[src/rtl/compute_s_if.sv]
// Start/done handshake plus the T RAM read port and the S RAM write port
// used by the second-pass IDCT stage.
interface compute_s_if #(
    parameter int DATA_W = 32
);
    logic              CS_start;
    logic              CS_done;
    logic [5:0]        T_address;
    logic [DATA_W-1:0] T_read_data;
    logic [8:0]        S_address;
    logic [7:0]        S_write_data;
    logic              S_we;

    // master is the compute stage itself; slave is the surrounding pipeline and RAMs
    modport master (
        input  CS_start,
        input  T_read_data,
        output CS_done,
        output T_address,
        output S_address,
        output S_write_data,
        output S_we
    );

    modport slave (
        output CS_start,
        output T_read_data,
        input  CS_done,
        input  T_address,
        input  S_address,
        input  S_write_data,
        input  S_we
    );
endinterface

[src/rtl/compute_s.sv]
// Second-pass IDCT: S = C^T * T for one 8x8 block, one multiply-accumulate per
// cycle, each result clipped to a byte and written to the S RAM.
module compute_s #(
    parameter int         DATA_W = 32,
    parameter int         COEF_W = 13,
    parameter int         ACC_W  = 48,
    parameter logic [8:0] S_BASE = 9'd0
) (
    input  logic        CLOCK_50_I,
    input  logic        Reset,
    compute_s_if.master bus
);

    localparam int PROD_W = DATA_W + COEF_W;

    typedef enum logic [2:0] {
        S_CS_IDLE,
        S_CS_READ,
        S_CS_FLUSH,
        S_CS_WRITE,
        S_CS_DONE
    } cs_state_t;

    cs_state_t state, state_n;

    logic [2:0]              x;
    logic [2:0]              y;
    logic [2:0]              u;
    logic signed [ACC_W-1:0] acc;

    logic signed [COEF_W-1:0] coef_c;
    logic signed [PROD_W-1:0] prod;
    logic signed [ACC_W-1:0]  prod_ext;

    // c(u,x) = sign(cos(m*pi/16)) * M[fold(m)], m = (2x+1)u mod 32; m never hits 0, 8, 16 or 24
    function automatic logic signed [COEF_W-1:0] coef(input logic [2:0] cu, input logic [2:0] cx);
        logic [4:0] m;
        logic [3:0] k;
        logic       neg;
        int         mag;
        m   = {1'b0, cx, 1'b1} * {2'b00, cu};
        k   = m[3:0];
        if (k > 4'd8)
            k = 4'd0 - k;
        neg = (m > 5'd8) && (m < 5'd24);
        case (k)
            4'd1:    mag = 2008;
            4'd2:    mag = 1892;
            4'd3:    mag = 1702;
            4'd4:    mag = 1448;
            4'd5:    mag = 1137;
            4'd6:    mag = 783;
            4'd7:    mag = 399;
            default: mag = 0;
        endcase
        if (cu == 3'd0) begin
            mag = 1448;
            neg = 1'b0;
        end
        return COEF_W'(neg ? -mag : mag);
    endfunction

    function automatic logic [7:0] clip(input logic signed [ACC_W-1:0] v);
        logic signed [ACC_W-1:0] s;
        s = v >>> 16;
        if (s < 0)
            return 8'd0;
        else if (s > 255)
            return 8'd255;
        else
            return s[7:0];
    endfunction

    // The data on T_read_data belongs to the address issued last cycle, i.e. row u-1
    // (after the increment past 7, u-1 wraps to 7 for the flush cycle).
    assign coef_c   = coef(u - 3'd1, x);
    assign prod     = $signed(bus.T_read_data) * coef_c;
    assign prod_ext = {{(ACC_W-PROD_W){prod[PROD_W-1]}}, prod};

    always_ff @(posedge CLOCK_50_I) begin
        if (Reset)
            state <= S_CS_IDLE;
        else
            state <= state_n;
    end

    always_comb begin
        state_n = state;
        case (state)
            S_CS_IDLE:  if (bus.CS_start) state_n = S_CS_READ;
            S_CS_READ:  if (u == 3'd7) state_n = S_CS_FLUSH;
            S_CS_FLUSH: state_n = S_CS_WRITE;
            S_CS_WRITE: state_n = (x == 3'd7 && y == 3'd7) ? S_CS_DONE : S_CS_READ;
            S_CS_DONE:  state_n = S_CS_IDLE;
            default:    state_n = S_CS_IDLE;
        endcase
    end

    always_ff @(posedge CLOCK_50_I) begin
        if (Reset) begin
            x                <= '0;
            y                <= '0;
            u                <= '0;
            acc              <= '0;
            bus.T_address    <= '0;
            bus.S_address    <= '0;
            bus.S_write_data <= '0;
            bus.S_we         <= 1'b0;
            bus.CS_done      <= 1'b0;
        end else begin
            bus.S_we    <= 1'b0;
            bus.CS_done <= 1'b0;
            case (state)
                S_CS_IDLE: begin
                    if (bus.CS_start) begin
                        x   <= '0;
                        y   <= '0;
                        u   <= '0;
                        acc <= '0;
                    end
                end
                S_CS_READ: begin
                    bus.T_address <= {u, y};
                    u             <= u + 3'd1;
                    if (u != 3'd0)
                        acc <= acc + prod_ext;
                end
                S_CS_FLUSH: begin
                    acc <= acc + prod_ext;
                end
                S_CS_WRITE: begin
                    bus.S_we         <= 1'b1;
                    bus.S_address    <= S_BASE + {3'b000, x, y};
                    bus.S_write_data <= clip(acc);
                    acc              <= '0;
                    y                <= y + 3'd1;
                    if (y == 3'd7)
                        x <= x + 3'd1;
                end
                S_CS_DONE: begin
                    bus.CS_done <= 1'b1;
                end
                default: ;
            endcase
        end
    end

endmodule

[src/flat_wrapper.sv]
// flat-port wrapper written by rule: the top's interface ports become plain ports
module compute_s_flat 
#(
    parameter int         DATA_W = 32,
    parameter int         COEF_W = 13,
    parameter int         ACC_W  = 48,
    parameter logic [8:0] S_BASE = 9'd0
)
  (CLOCK_50_I, Reset, bus_CS_start, bus_T_read_data, bus_CS_done, bus_T_address, bus_S_address, bus_S_write_data, bus_S_we);
  compute_s_if #(.DATA_W(DATA_W)) bus_i ();
  input  logic CLOCK_50_I;
  input  logic Reset;
  input wire logic [$bits(bus_i.CS_start)-1:0] bus_CS_start;
  input wire logic [$bits(bus_i.T_read_data)-1:0] bus_T_read_data;
  output wire logic [$bits(bus_i.CS_done)-1:0] bus_CS_done;
  output wire logic [$bits(bus_i.T_address)-1:0] bus_T_address;
  output wire logic [$bits(bus_i.S_address)-1:0] bus_S_address;
  output wire logic [$bits(bus_i.S_write_data)-1:0] bus_S_write_data;
  output wire logic [$bits(bus_i.S_we)-1:0] bus_S_we;
  assign bus_i.CS_start = bus_CS_start;
  assign bus_i.T_read_data = bus_T_read_data;
  assign bus_CS_done = bus_i.CS_done;
  assign bus_T_address = bus_i.T_address;
  assign bus_S_address = bus_i.S_address;
  assign bus_S_write_data = bus_i.S_write_data;
  assign bus_S_we = bus_i.S_we;
  compute_s #(.DATA_W(DATA_W), .COEF_W(COEF_W), .ACC_W(ACC_W), .S_BASE(S_BASE)) u_core (.CLOCK_50_I(CLOCK_50_I), .Reset(Reset), .bus(bus_i));
endmodule
[config.mk]
export PLATFORM = asap7
export DESIGN_NAME = compute_s_flat
export DESIGN_NICKNAME = d
export VERILOG_FILES = /design/src/rtl/compute_s_if.sv /design/src/rtl/compute_s.sv /design/src/flat_wrapper.sv
export SDC_FILE = /design/constraint.sdc
export NUM_CORES = 1
export LEC_CHECK = 0
export BUFFER_PORTS_ARGS = -buffer_cell BUFx2_ASAP7_75t_R
export CORE_UTILIZATION = 40
export CORNER = WC
export DETAILED_ROUTE_END_ITERATION = 10
export MAX_ROUTING_LAYER = M5
export SYNTH_ARGS = -nofsm -noshare
export SYNTH_HDL_FRONTEND = slang
export SYNTH_SLANG_ARGS = --single-unit
export TNS_END_PERCENT = 20
[constraint.sdc]
# times in ps, capacitances in fF
create_clock -name CLOCK_50_I -period 2650 [get_ports CLOCK_50_I]
set_input_delay 265 -clock CLOCK_50_I [delete_from_list [all_inputs] [get_ports CLOCK_50_I]]
set_output_delay 265 -clock CLOCK_50_I [all_outputs]
set_load 2 [all_outputs]
==> results of run 1 <==
final cells by class:
class | instances | area, um2
Tap cell | 253 | 7.377
Tie cell | 3 | 0.1312
Sequential cell | 82 | 23.91
Clock buffer | 12 | 2.333
Multi-Input combinational cell | 1862 | 239.7
Fill cell | 3973 | 441.9
Timing Repair Buffer | 81 | 6.109
Clock inverter | 4 | 0.3499
Inverter | 633 | 27.73
state kept, by name (all words and copies together) (netlist names):
| signal | flops |
|---|---|
| u_core.acc | 48 |
| u_core.bus.S_we | 1 |
| u_core.x | 3 |
| u_core.bus.T_address | 6 |
| u_core.state | 3 |
| u_core.bus.S_address | 6 |
| u_core.y | 3 |
| u_core.bus.S_write_data | 8 |
| u_core.u | 3 |
| u_core.bus.CS_done | 1 |
cell families after synthesis:
family,after synthesis,synth area share
adder cells (fa/ha/maj),434,0.2776
XOR/XNOR,229,0.1212
buffers and inverters,799,0.1320
AO/OA/AOI/OAI,439,0.1660
other,1,0.0001441
AND/OR/NAND/NOR,760,0.2242
flip-flops,82,0.07876
metrics by stage:
step	hold WS, ps	setup WS [ps]
2_1_floorplan	88.34	236.6
5_1_grt	99.06	21.41
4_1_cts	93.37	99.52
3_3_place_gp	91.85	135.2
6_report	93.72	123.4
3_5_place_dp	93.10	111.2
layout by cell type, fill, tap and decap left out, types with 19 or more instances in the layout:
cell        n
AND2x2    404
AND3x1     47
AO21x1    140
AO22x1     19
AOI21x1    61
BUFx2      73
DFFHQNx1   82
FAx1      375
INVx1     631
MAJx2      59
NAND2x1    85
NOR2x1     56
OA211x2    57
OA21x2     53
OAI21x1    19
OAI22x1    43
OR2x2      60
OR3x1      59
XNOR2x2   107
XOR2x2    118
worst register-to-register path, delay by kind of cell, from the launching register on:
family,cells,stage delay [ps]
AOI/OAI and AO/OA,13,669
xor gates and xnor gates,3,201
adders and majority gates,7,637
buffers and inverters,7,429
DFF,1,143
and+or+nand+nor,7,421
worst paths after layout:
path	from	to
setup reg to reg	u_core.u[0]$_SDFFE_PP0P_	u_core.acc[44]$_SDFFE_PP0P_
setup / recovery	u_core.u[0]$_SDFFE_PP0P_	u_core.acc[44]$_SDFFE_PP0P_
hold / removal	u_core.y[2]$_SDFFE_PP0P_	u_core.y[2]$_SDFFE_PP0P_
hold reg to reg	u_core.y[2]$_SDFFE_PP0P_	u_core.y[2]$_SDFFE_PP0P_
layer usage:
| layer | up-vias | GRT usage |
|---|---|---|
| M3 | 1089 | 0.2214 |
| M6 | 0 | - |
| M2 | 12680 | 0.2360 |
| M5 | 0 | 0.01277 |
| M4 | 89 | 0.01139 |
| M1 | 7406 | - |
| M7 | - | - |
==> impl_metrics.toml, run 1 <==
[placement]
place_area_um2 = 304.8
io_buffer_count = 56
gp_congestion = 0.6613
place_inst = 2914
dpl.hpwl_mm = 5.698

[cts]
clkLatencyLatePin_ps = 82
hold_buffers = 0
cts_tree = "done"
cts_resized = 0
path_clk_slew_ps = 28
cts_root_buf = "BUFx8"
cts_setup_buffers = 0
cts_buffer_depth = 2
htreeDepth = 3
numCtsBuffers = 9
clock_sinks = 82

[cells_and_area]
finalNonFillerCells = 2930
diodes = 0
syn2layout_area_growth_pct = 1.330
fin_util = 0.4104
final_layout_size_suffix_gt1_frac = 0.3668
fin_area_um2 = 307.6
final_nets = 3082

[hold_path]
whs_path_depth = 1
hp-class = "register to register"

[floorplan]
num_io_pins = 60
coreArea_um2 = 749.5
die-area_um2 = 873.1
die-height_um = 29.55
initial_core_util = 0.4050
die_w_um = 29.55
num_rows = 101

[drt]
wl_per_cell_um = 2.414
vias = 21270
viasPerCell = 7.258
ant_nets = 0
drc_errors = 0
wl_mm = 7.074
highest_layer = "M5"
wl_m4_um = 551
drt-pass1-iter-count = 4
dr_wl_m3_mm = 3.767
wl_m2_mm = 2.633
dr.first_iter.drc_count = 427

[synth]
synth_top_flop_cell = "DFFHQNx1"
synth_seq_area_share = 0.07876
synthTopCellsByCount = "INVx1 (632), AND2x2 (404), FAx1 (375)"
yosysMostFrequentCell = "INVx1"
synth_warnings = 1
syn_area_um2 = 303.6
ys_types = 46
syn_inst = 2744
avgSynthCellArea_um2 = 0.1106
synth_top_area_frac = 0.2521
synth_seq_cells = 82
postSynth.asyncResetShare = 0
yosys.area.top_type = "FAx1"
synthTopCellsByArea = "FAx1 (25%), AND2x2 (12%), INVx1 (9.1%)"

[sta]
tightest_slew_ps = 309.9
rsz0062_at_grt = "false"
fmaxAchievable_ghz = 0.3958
drv_slew = 0
finalCritPeriodShare = 0.9534
layout_min_cycle_time_ps = 2527
clock_skew_ps = 6.086
slew_headroom = 0.03143
finalSetupViolCount = 0
tns_ps = 0
hold_viol = 0

[setup_path]
ff2ff_setup_slack_ps = 123
critPathMaxFanout = 24
cp.arrival_ps = 2581
crit_cells = 37
crit_buf_inv = 7
critPathLaunchType = "register"
slowest_delay_ps = 160
required_ps = 2705
end_kind = "register"
crit_type = "register to register"
path_delay_family = "compound AO/OA/AOI/OAI gates"
reg2reg_depth = 37
slowest_stage = "FAx1"

[grt]
track_usage = 0.1303
grt_pass1_vias = 20880
grt.overflow.total = 0
grt_pass1_wl_mm = 11.16
grt_max_degree = 60

[status]
status = "completed"

[job]
drv_cap = 0
Power of run 1 is not shown: default switching activity piles up to over one toggle a cycle in this logic, so the estimate is an artifact.
==> run 2, diff against run 1 <==
==> constraint.sdc (replaced) <==
# times in ps, capacitances in fF
create_clock -name CLOCK_50_I -period 2470 [get_ports CLOCK_50_I]
set_input_delay 247 -clock CLOCK_50_I [delete_from_list [all_inputs] [get_ports CLOCK_50_I]]
set_output_delay 247 -clock CLOCK_50_I [all_outputs]
set_load 2 [all_outputs]
==> run 2 against run 1 <==
Against the previous run:
- non-clock buffer count rose by 16
- register-to-register slack got worse by 31 ps
- worst setup slack got worse by 31 ps
- core utilization rose by 0.24 points
- routed wire length rose by 0.24%
- first-iteration DRC count rose by 6.3%
- die area did not move
- critical path depth rose by 1
- clock skew fell by 0.86 ps
- design area rose by 0.59%
==> impl_metrics.toml, run 2 (synthesis results as in run 1) <==
[status]
status = "completed"

[cts]
clock_sinks = 82
cts_tree = "done"
cts_buffer_depth = 2
clkLatencyLatePin_ps = 84
cts_root_buf = "BUFx8"
hold_buffers = 0
path_clk_slew_ps = 27
htreeDepth = 3
numCtsBuffers = 9

[setup_path]
slowest_stage = "DFFHQNx2"
slowest_delay_ps = 134
required_ps = 2548
setup.worst_path.start = "u_core.u[0]$_SDFFE_PP0P_"
critPathMaxFanout = 22
path_delay_family = "adder cells"
crit_buf_inv = 6
end_kind = "register"
cp.arrival_ps = 2456
critPathLaunchType = "register"
path_common_cell = "FAx1"
crit_type = "register to register"
r2r_start = "u_core.u[0]$_SDFFE_PP0P_"

[drt]
ant_nets = 0
wl_per_cell_um = 2.406
vias = 21380
viasPerCell = 7.256
drt-pass1-iter-count = 6
drc_errors = 0
wl_mm = 7.091
dr.first_iter.drc_count = 454

[cells_and_area]
final_common_cell = "INVx1"
multi_input_area_um2 = 239.8
largest_reg_flops = 48
layout_common_cells = "INVx1 (630), AND2x2 (404), FAx1 (375)"
seq_area_um2 = 23.95
fillCellCount = 3862
syn2layout_area_growth_pct = 1.926
diodes = 0
final_layout_size_suffix_gt1_frac = 0.3723
final_nets = 3099
top_regs = "u_core.acc x48, u_core.bus.S_write_data x8"
top_register = "u_core.acc"

[placement]
gp_congestion = 0.6597
io_buffer_count = 56
dpl.hpwl_mm = 5.726

[sta]
finalCritPeriodShare = 0.9626
fmaxAchievable_ghz = 0.4206
clock_skew_ps = 5.230
tightest_slew_ps = 232.8
finalSetupViolCount = 0
rsz0062_at_grt = "false"
layout_min_cycle_time_ps = 2378
slew_headroom = 0.2726
drv_slew = 0
hold_viol = 0
tns_ps = 0

[floorplan]
die-height_um = 29.55
coreArea_um2 = 749.5
num_io_pins = 60
die-area_um2 = 873.1
num_rows = 101
initial_core_util = 0.4050
die_w_um = 29.55

[job]
drv_cap = 0

[grt]
grt_pass1_vias = 20700
grt.overflow.total = 0
grt_pass1_wl_mm = 11.07
grt_max_degree = 36
track_usage = 0.1299

[hold_path]
hp-start = "u_core.y[2]$_SDFFE_PP0P_"
hp-class = "register to register"
## run 2: path summary, 6_finish.rpt
| check | end | slack, ps | cells after the start |
|---|---|---|---|
| worst max register to register | u_core.acc[47]$_SDFFE_PP0P_ | 92 | 38 |
| worst min-delay path | u_core.y[2]$_SDFFE_PP0P_ | 95 | 1 |
| worst max-delay path | u_core.acc[47]$_SDFFE_PP0P_ | 92 | 38 |
| worst min register to register | u_core.y[2]$_SDFFE_PP0P_ | 95 | 1 |
## run 2: repair_timing
item / 4_1_cts / 5_1_grt
gates resized for setup: 0 / 6
endpoints found under the hold margin: 0 / 0
setup buffers: 2 / 7
gates cloned: 0 / 1
pin swaps: 2 / 8
setup endpoints to repair: 1 / 10
## run 2: area by class of cell
| type | instances | area share |
|---|---|---|
| Tie cell | 3 | 0.0004241 |
| Tap cell | 253 | 0.02384 |
| Inverter | 633 | 0.08967 |
| Timing Repair Buffer | 97 | 0.02379 |
| Multi-Input combinational cell | 1863 | 0.7749 |
| Sequential cell | 82 | 0.07742 |
| Clock buffer | 12 | 0.008576 |
| Clock inverter | 4 | 0.001366 |
## run 2: per-layer routing
metal | track usage | wire length [um] | vias up | share of wire
M4 | 0.01498 | 628 | 89 | 0.089
M3 | 0.2177 | 3749 | 1199 | 0.53
M7 | - | 0 | - | 0
M6 | - | 0 | 0 | 0
M5 | 0.01240 | 123 | 0 | 0.017
M2 | 0.2359 | 2588 | 12650 | 0.36
M1 | - | - | 7444 | -
## run 2: metrics by stage
stage	utilization	setup slack, ps	cell area [um2]	instances	hold slack (ps)
finish	0.4128	92.34	309.4	2947	94.76
global route	0.4128	7.236	309.4	2947	98.36
CTS	0.4117	22.74	308.6	2939	95.91
detailed placement	0.4074	6.837	305.3	2921	95.68
floorplan	-	56.63	303.7	2746	88.34
global placement	0.4074	63.59	305.3	2921	92.96
Power of run 2 is left out for the same reason.
==> run 3, diff against run 2 <==
--- a/config.mk
+++ b/config.mk
@@ -5,11 +5,13 @@
 export SDC_FILE = /design/constraint.sdc
 export NUM_CORES = 1
 export LEC_CHECK = 0
+export ABC_AREA = 1
 export BUFFER_PORTS_ARGS = -buffer_cell BUFx2_ASAP7_75t_R
 export CORE_UTILIZATION = 40
 export CORNER = WC
 export DETAILED_ROUTE_END_ITERATION = 10
 export MAX_ROUTING_LAYER = M5
+export SKIP_LAST_GASP = 1
 export SYNTH_ARGS = -nofsm -noshare
 export SYNTH_HDL_FRONTEND = slang
 export SYNTH_SLANG_ARGS = --single-unit
==> run 3 against run 2 <==
Against the previous run:
- sequential share of layout area up 0.097 points
- worst setup slack gained 18 ps
- first-iteration DRC count shrank 27%
- core utilization increased by 0.15 points
- count of clock-buffer cells in the layout did not move
- design area down 1.4%
- via count down 2.8%
- routed wire length down 1.2%
- die area down 1.6%
- maximum frequency is 0.75% higher
- critical path type unchanged
- largest cell class unchanged
==> impl_metrics.toml, run 3 <==
[synth]
yosys.area.top_type = "FAx1"
synth_seq_area_share = 0.08017
postSynth.asyncResetShare = 0
ys_types = 39
syn_area_um2 = 298.2
synthTopCellsByCount = "INVx1 (716), FAx1 (375), AND2x2 (368)"
yosysMostFrequentCell = "INVx1"
syn_inst = 2796
synth_top_area_frac = 0.2566
avgSynthCellArea_um2 = 0.1067
synth_warnings = 1
synth_top_flop_cell = "DFFHQNx1"
synth_seq_cells = 82
synthTopCellsByArea = "FAx1 (26%), AND2x2 (11%), INVx1 (11%)"

[cts]
htreeDepth = 3
cts_root_buf = "BUFx8"
cts_buffer_depth = 2
clkLatencyLatePin_ps = 82
numCtsBuffers = 9
path_clk_slew_ps = 27
clock_sinks = 82
cts_tree = "done"

[cells_and_area]
top_regs = "u_core.acc x48, u_core.bus.S_write_data x8"
final_nets = 3174
fin_util = 0.4143
largest_reg_flops = 48
diodes = 0
finalNonFillerCells = 3020
layout_common_cells = "INVx1 (714), FAx1 (375), AND2x2 (368)"
top_register = "u_core.acc"
syn2layout_area_growth_pct = 2.273
final_layout_size_suffix_gt1_frac = 0.2846
fillCellCount = 3931
final_common_cell = "INVx1"

[sta]
slew_headroom = 0.1322
tns_ps = 0
tightest_slew_ps = 277.7
clock_skew_ps = 6.485
finalSetupViolCount = 0
hold_viol = 0
layout_min_cycle_time_ps = 2360
fmaxAchievable_ghz = 0.4237
finalCritPeriodShare = 0.9554
drv_slew = 0

[grt]
track_usage = 0.1297
grt_max_degree = 42
grt_pass1_vias = 20440
grt_pass1_wl_mm = 11.00
grt.overflow.total = 0

[status]
status = "completed"

[setup_path]
crit_cells = 46
crit_end = "u_core.acc[47]$_SDFFE_PP0P_"
slowest_stage = "DFFHQNx1"
setup.worst_path.start = "u_core.u[0]$_SDFFE_PP0P_"
reg2reg_depth = 46
reg2reg_to = "u_core.acc[47]$_SDFFE_PP0P_"
r2r_start = "u_core.u[0]$_SDFFE_PP0P_"
path_delay_family = "adder cells"
ff2ff_setup_slack_ps = 110
crit_type = "register to register"
end_kind = "register"
critPathMaxFanout = 16
cp.arrival_ps = 2413
critPathLaunchType = "register"
crit_buf_inv = 12
required_ps = 2523
slowest_delay_ps = 124

[drt]
dr.first_iter.drc_count = 333
drc_errors = 0
ant_nets = 0
drt-pass1-iter-count = 4
wl_per_cell_um = 2.319
wl_mm = 7.003
vias = 20780
viasPerCell = 6.882

[floorplan]
num_rows = 100
die_w_um = 29.31
die-area_um2 = 858.8
die-height_um = 29.31
num_io_pins = 60
coreArea_um2 = 736.3
initial_core_util = 0.4051

[job]
drv_cap = 0

[placement]
place_inst = 2994
gp_congestion = 0.6618
io_buffer_count = 56
dpl.hpwl_mm = 5.801

[hold_path]
hp-class = "register to register"
[run 3: logic make-up after synthesis]
| kind of cell | count (synthesis) | synth area share |
|---|---|---|
| xor gates and xnor gates | 228 | 0.1227 |
| buffers and inverters | 855 | 0.1400 |
| DFF | 82 | 0.08017 |
| and+or+nand+nor | 826 | 0.2517 |
| AOI/OAI and AO/OA | 421 | 0.1452 |
| other | 1 | 0.0001467 |
| adders and majority gates | 383 | 0.2602 |
[run 3: worst min-delay path by stage]
stage	from	end	slack [ps]	depth (start not counted)
global route	u_core.bus.S_write_data[2]$_SDFFE_PP0P_	u_core.bus.S_write_data[2]$_SDFFE_PP0P_	103	2
finish	u_core.bus.S_write_data[6]$_SDFFE_PP0P_	u_core.bus.S_write_data[6]$_SDFFE_PP0P_	99	2
global placement	u_core.bus.S_write_data[3]$_SDFFE_PP0P_	u_core.bus.S_write_data[3]$_SDFFE_PP0P_	98	2
floorplan	u_core.bus.S_write_data[0]$_SDFFE_PP0P_	u_core.bus.S_write_data[0]$_SDFFE_PP0P_	95	2
CTS	u_core.bus.S_write_data[3]$_SDFFE_PP0P_	u_core.bus.S_write_data[3]$_SDFFE_PP0P_	100	2
detailed placement	u_core.bus.S_write_data[0]$_SDFFE_PP0P_	u_core.bus.S_write_data[0]$_SDFFE_PP0P_	99	2
[run 3: per-stage QoR]
stage               instance area, um2  hold slack (ps)  setup slack, ps
finish                           305.0            98.60            110.0
global route                     305.0            102.6           -2.582
detailed placement               301.6            99.20            62.62
floorplan                        298.3            95.14            307.7
global placement                 301.6            98.04            117.0
CTS                              304.1            99.77            52.21
[run 3: final cells by class]
cell class	count	area (um2)	area share
Multi-Input combinational cell	1859	232.8	0.7632
Inverter	720	31.58	0.1035
Sequential cell	82	23.91	0.07839
Tap cell	251	7.319	0.02400
Timing Repair Buffer	89	6.853	0.02247
Clock buffer	12	2.056	0.006740
Clock inverter	4	0.3937	0.001291
Tie cell	3	0.1312	0.0004302
[run 3: worst reg2reg max path, delay by kind of cell, from the launching register on]
kind	cells	stage delay [ps]
buffers and inverters	12	503
DFF	1	124
xor gates and xnor gates	2	148
AOI/OAI and AO/OA	12	381
and+or+nand+nor	12	458
adders and majority gates	8	721
[run 3: routing by layer]
layer	vias up	global-route usage	wire [um]
M7	-	-	0
M2	12250	0.2333	2545
M6	0	-	0
M4	79	0.02007	643
M1	7352	-	-
M5	0	0.01072	89
M3	1100	0.2165	3724
[run 3: what timing repair did]
item,4_1_cts,5_1_grt
setup endpoints to repair,0,20
gates resized for setup,0,2
setup buffers,0,9
hold buffers,0,0
Power of run 3 is left out for the same reason.
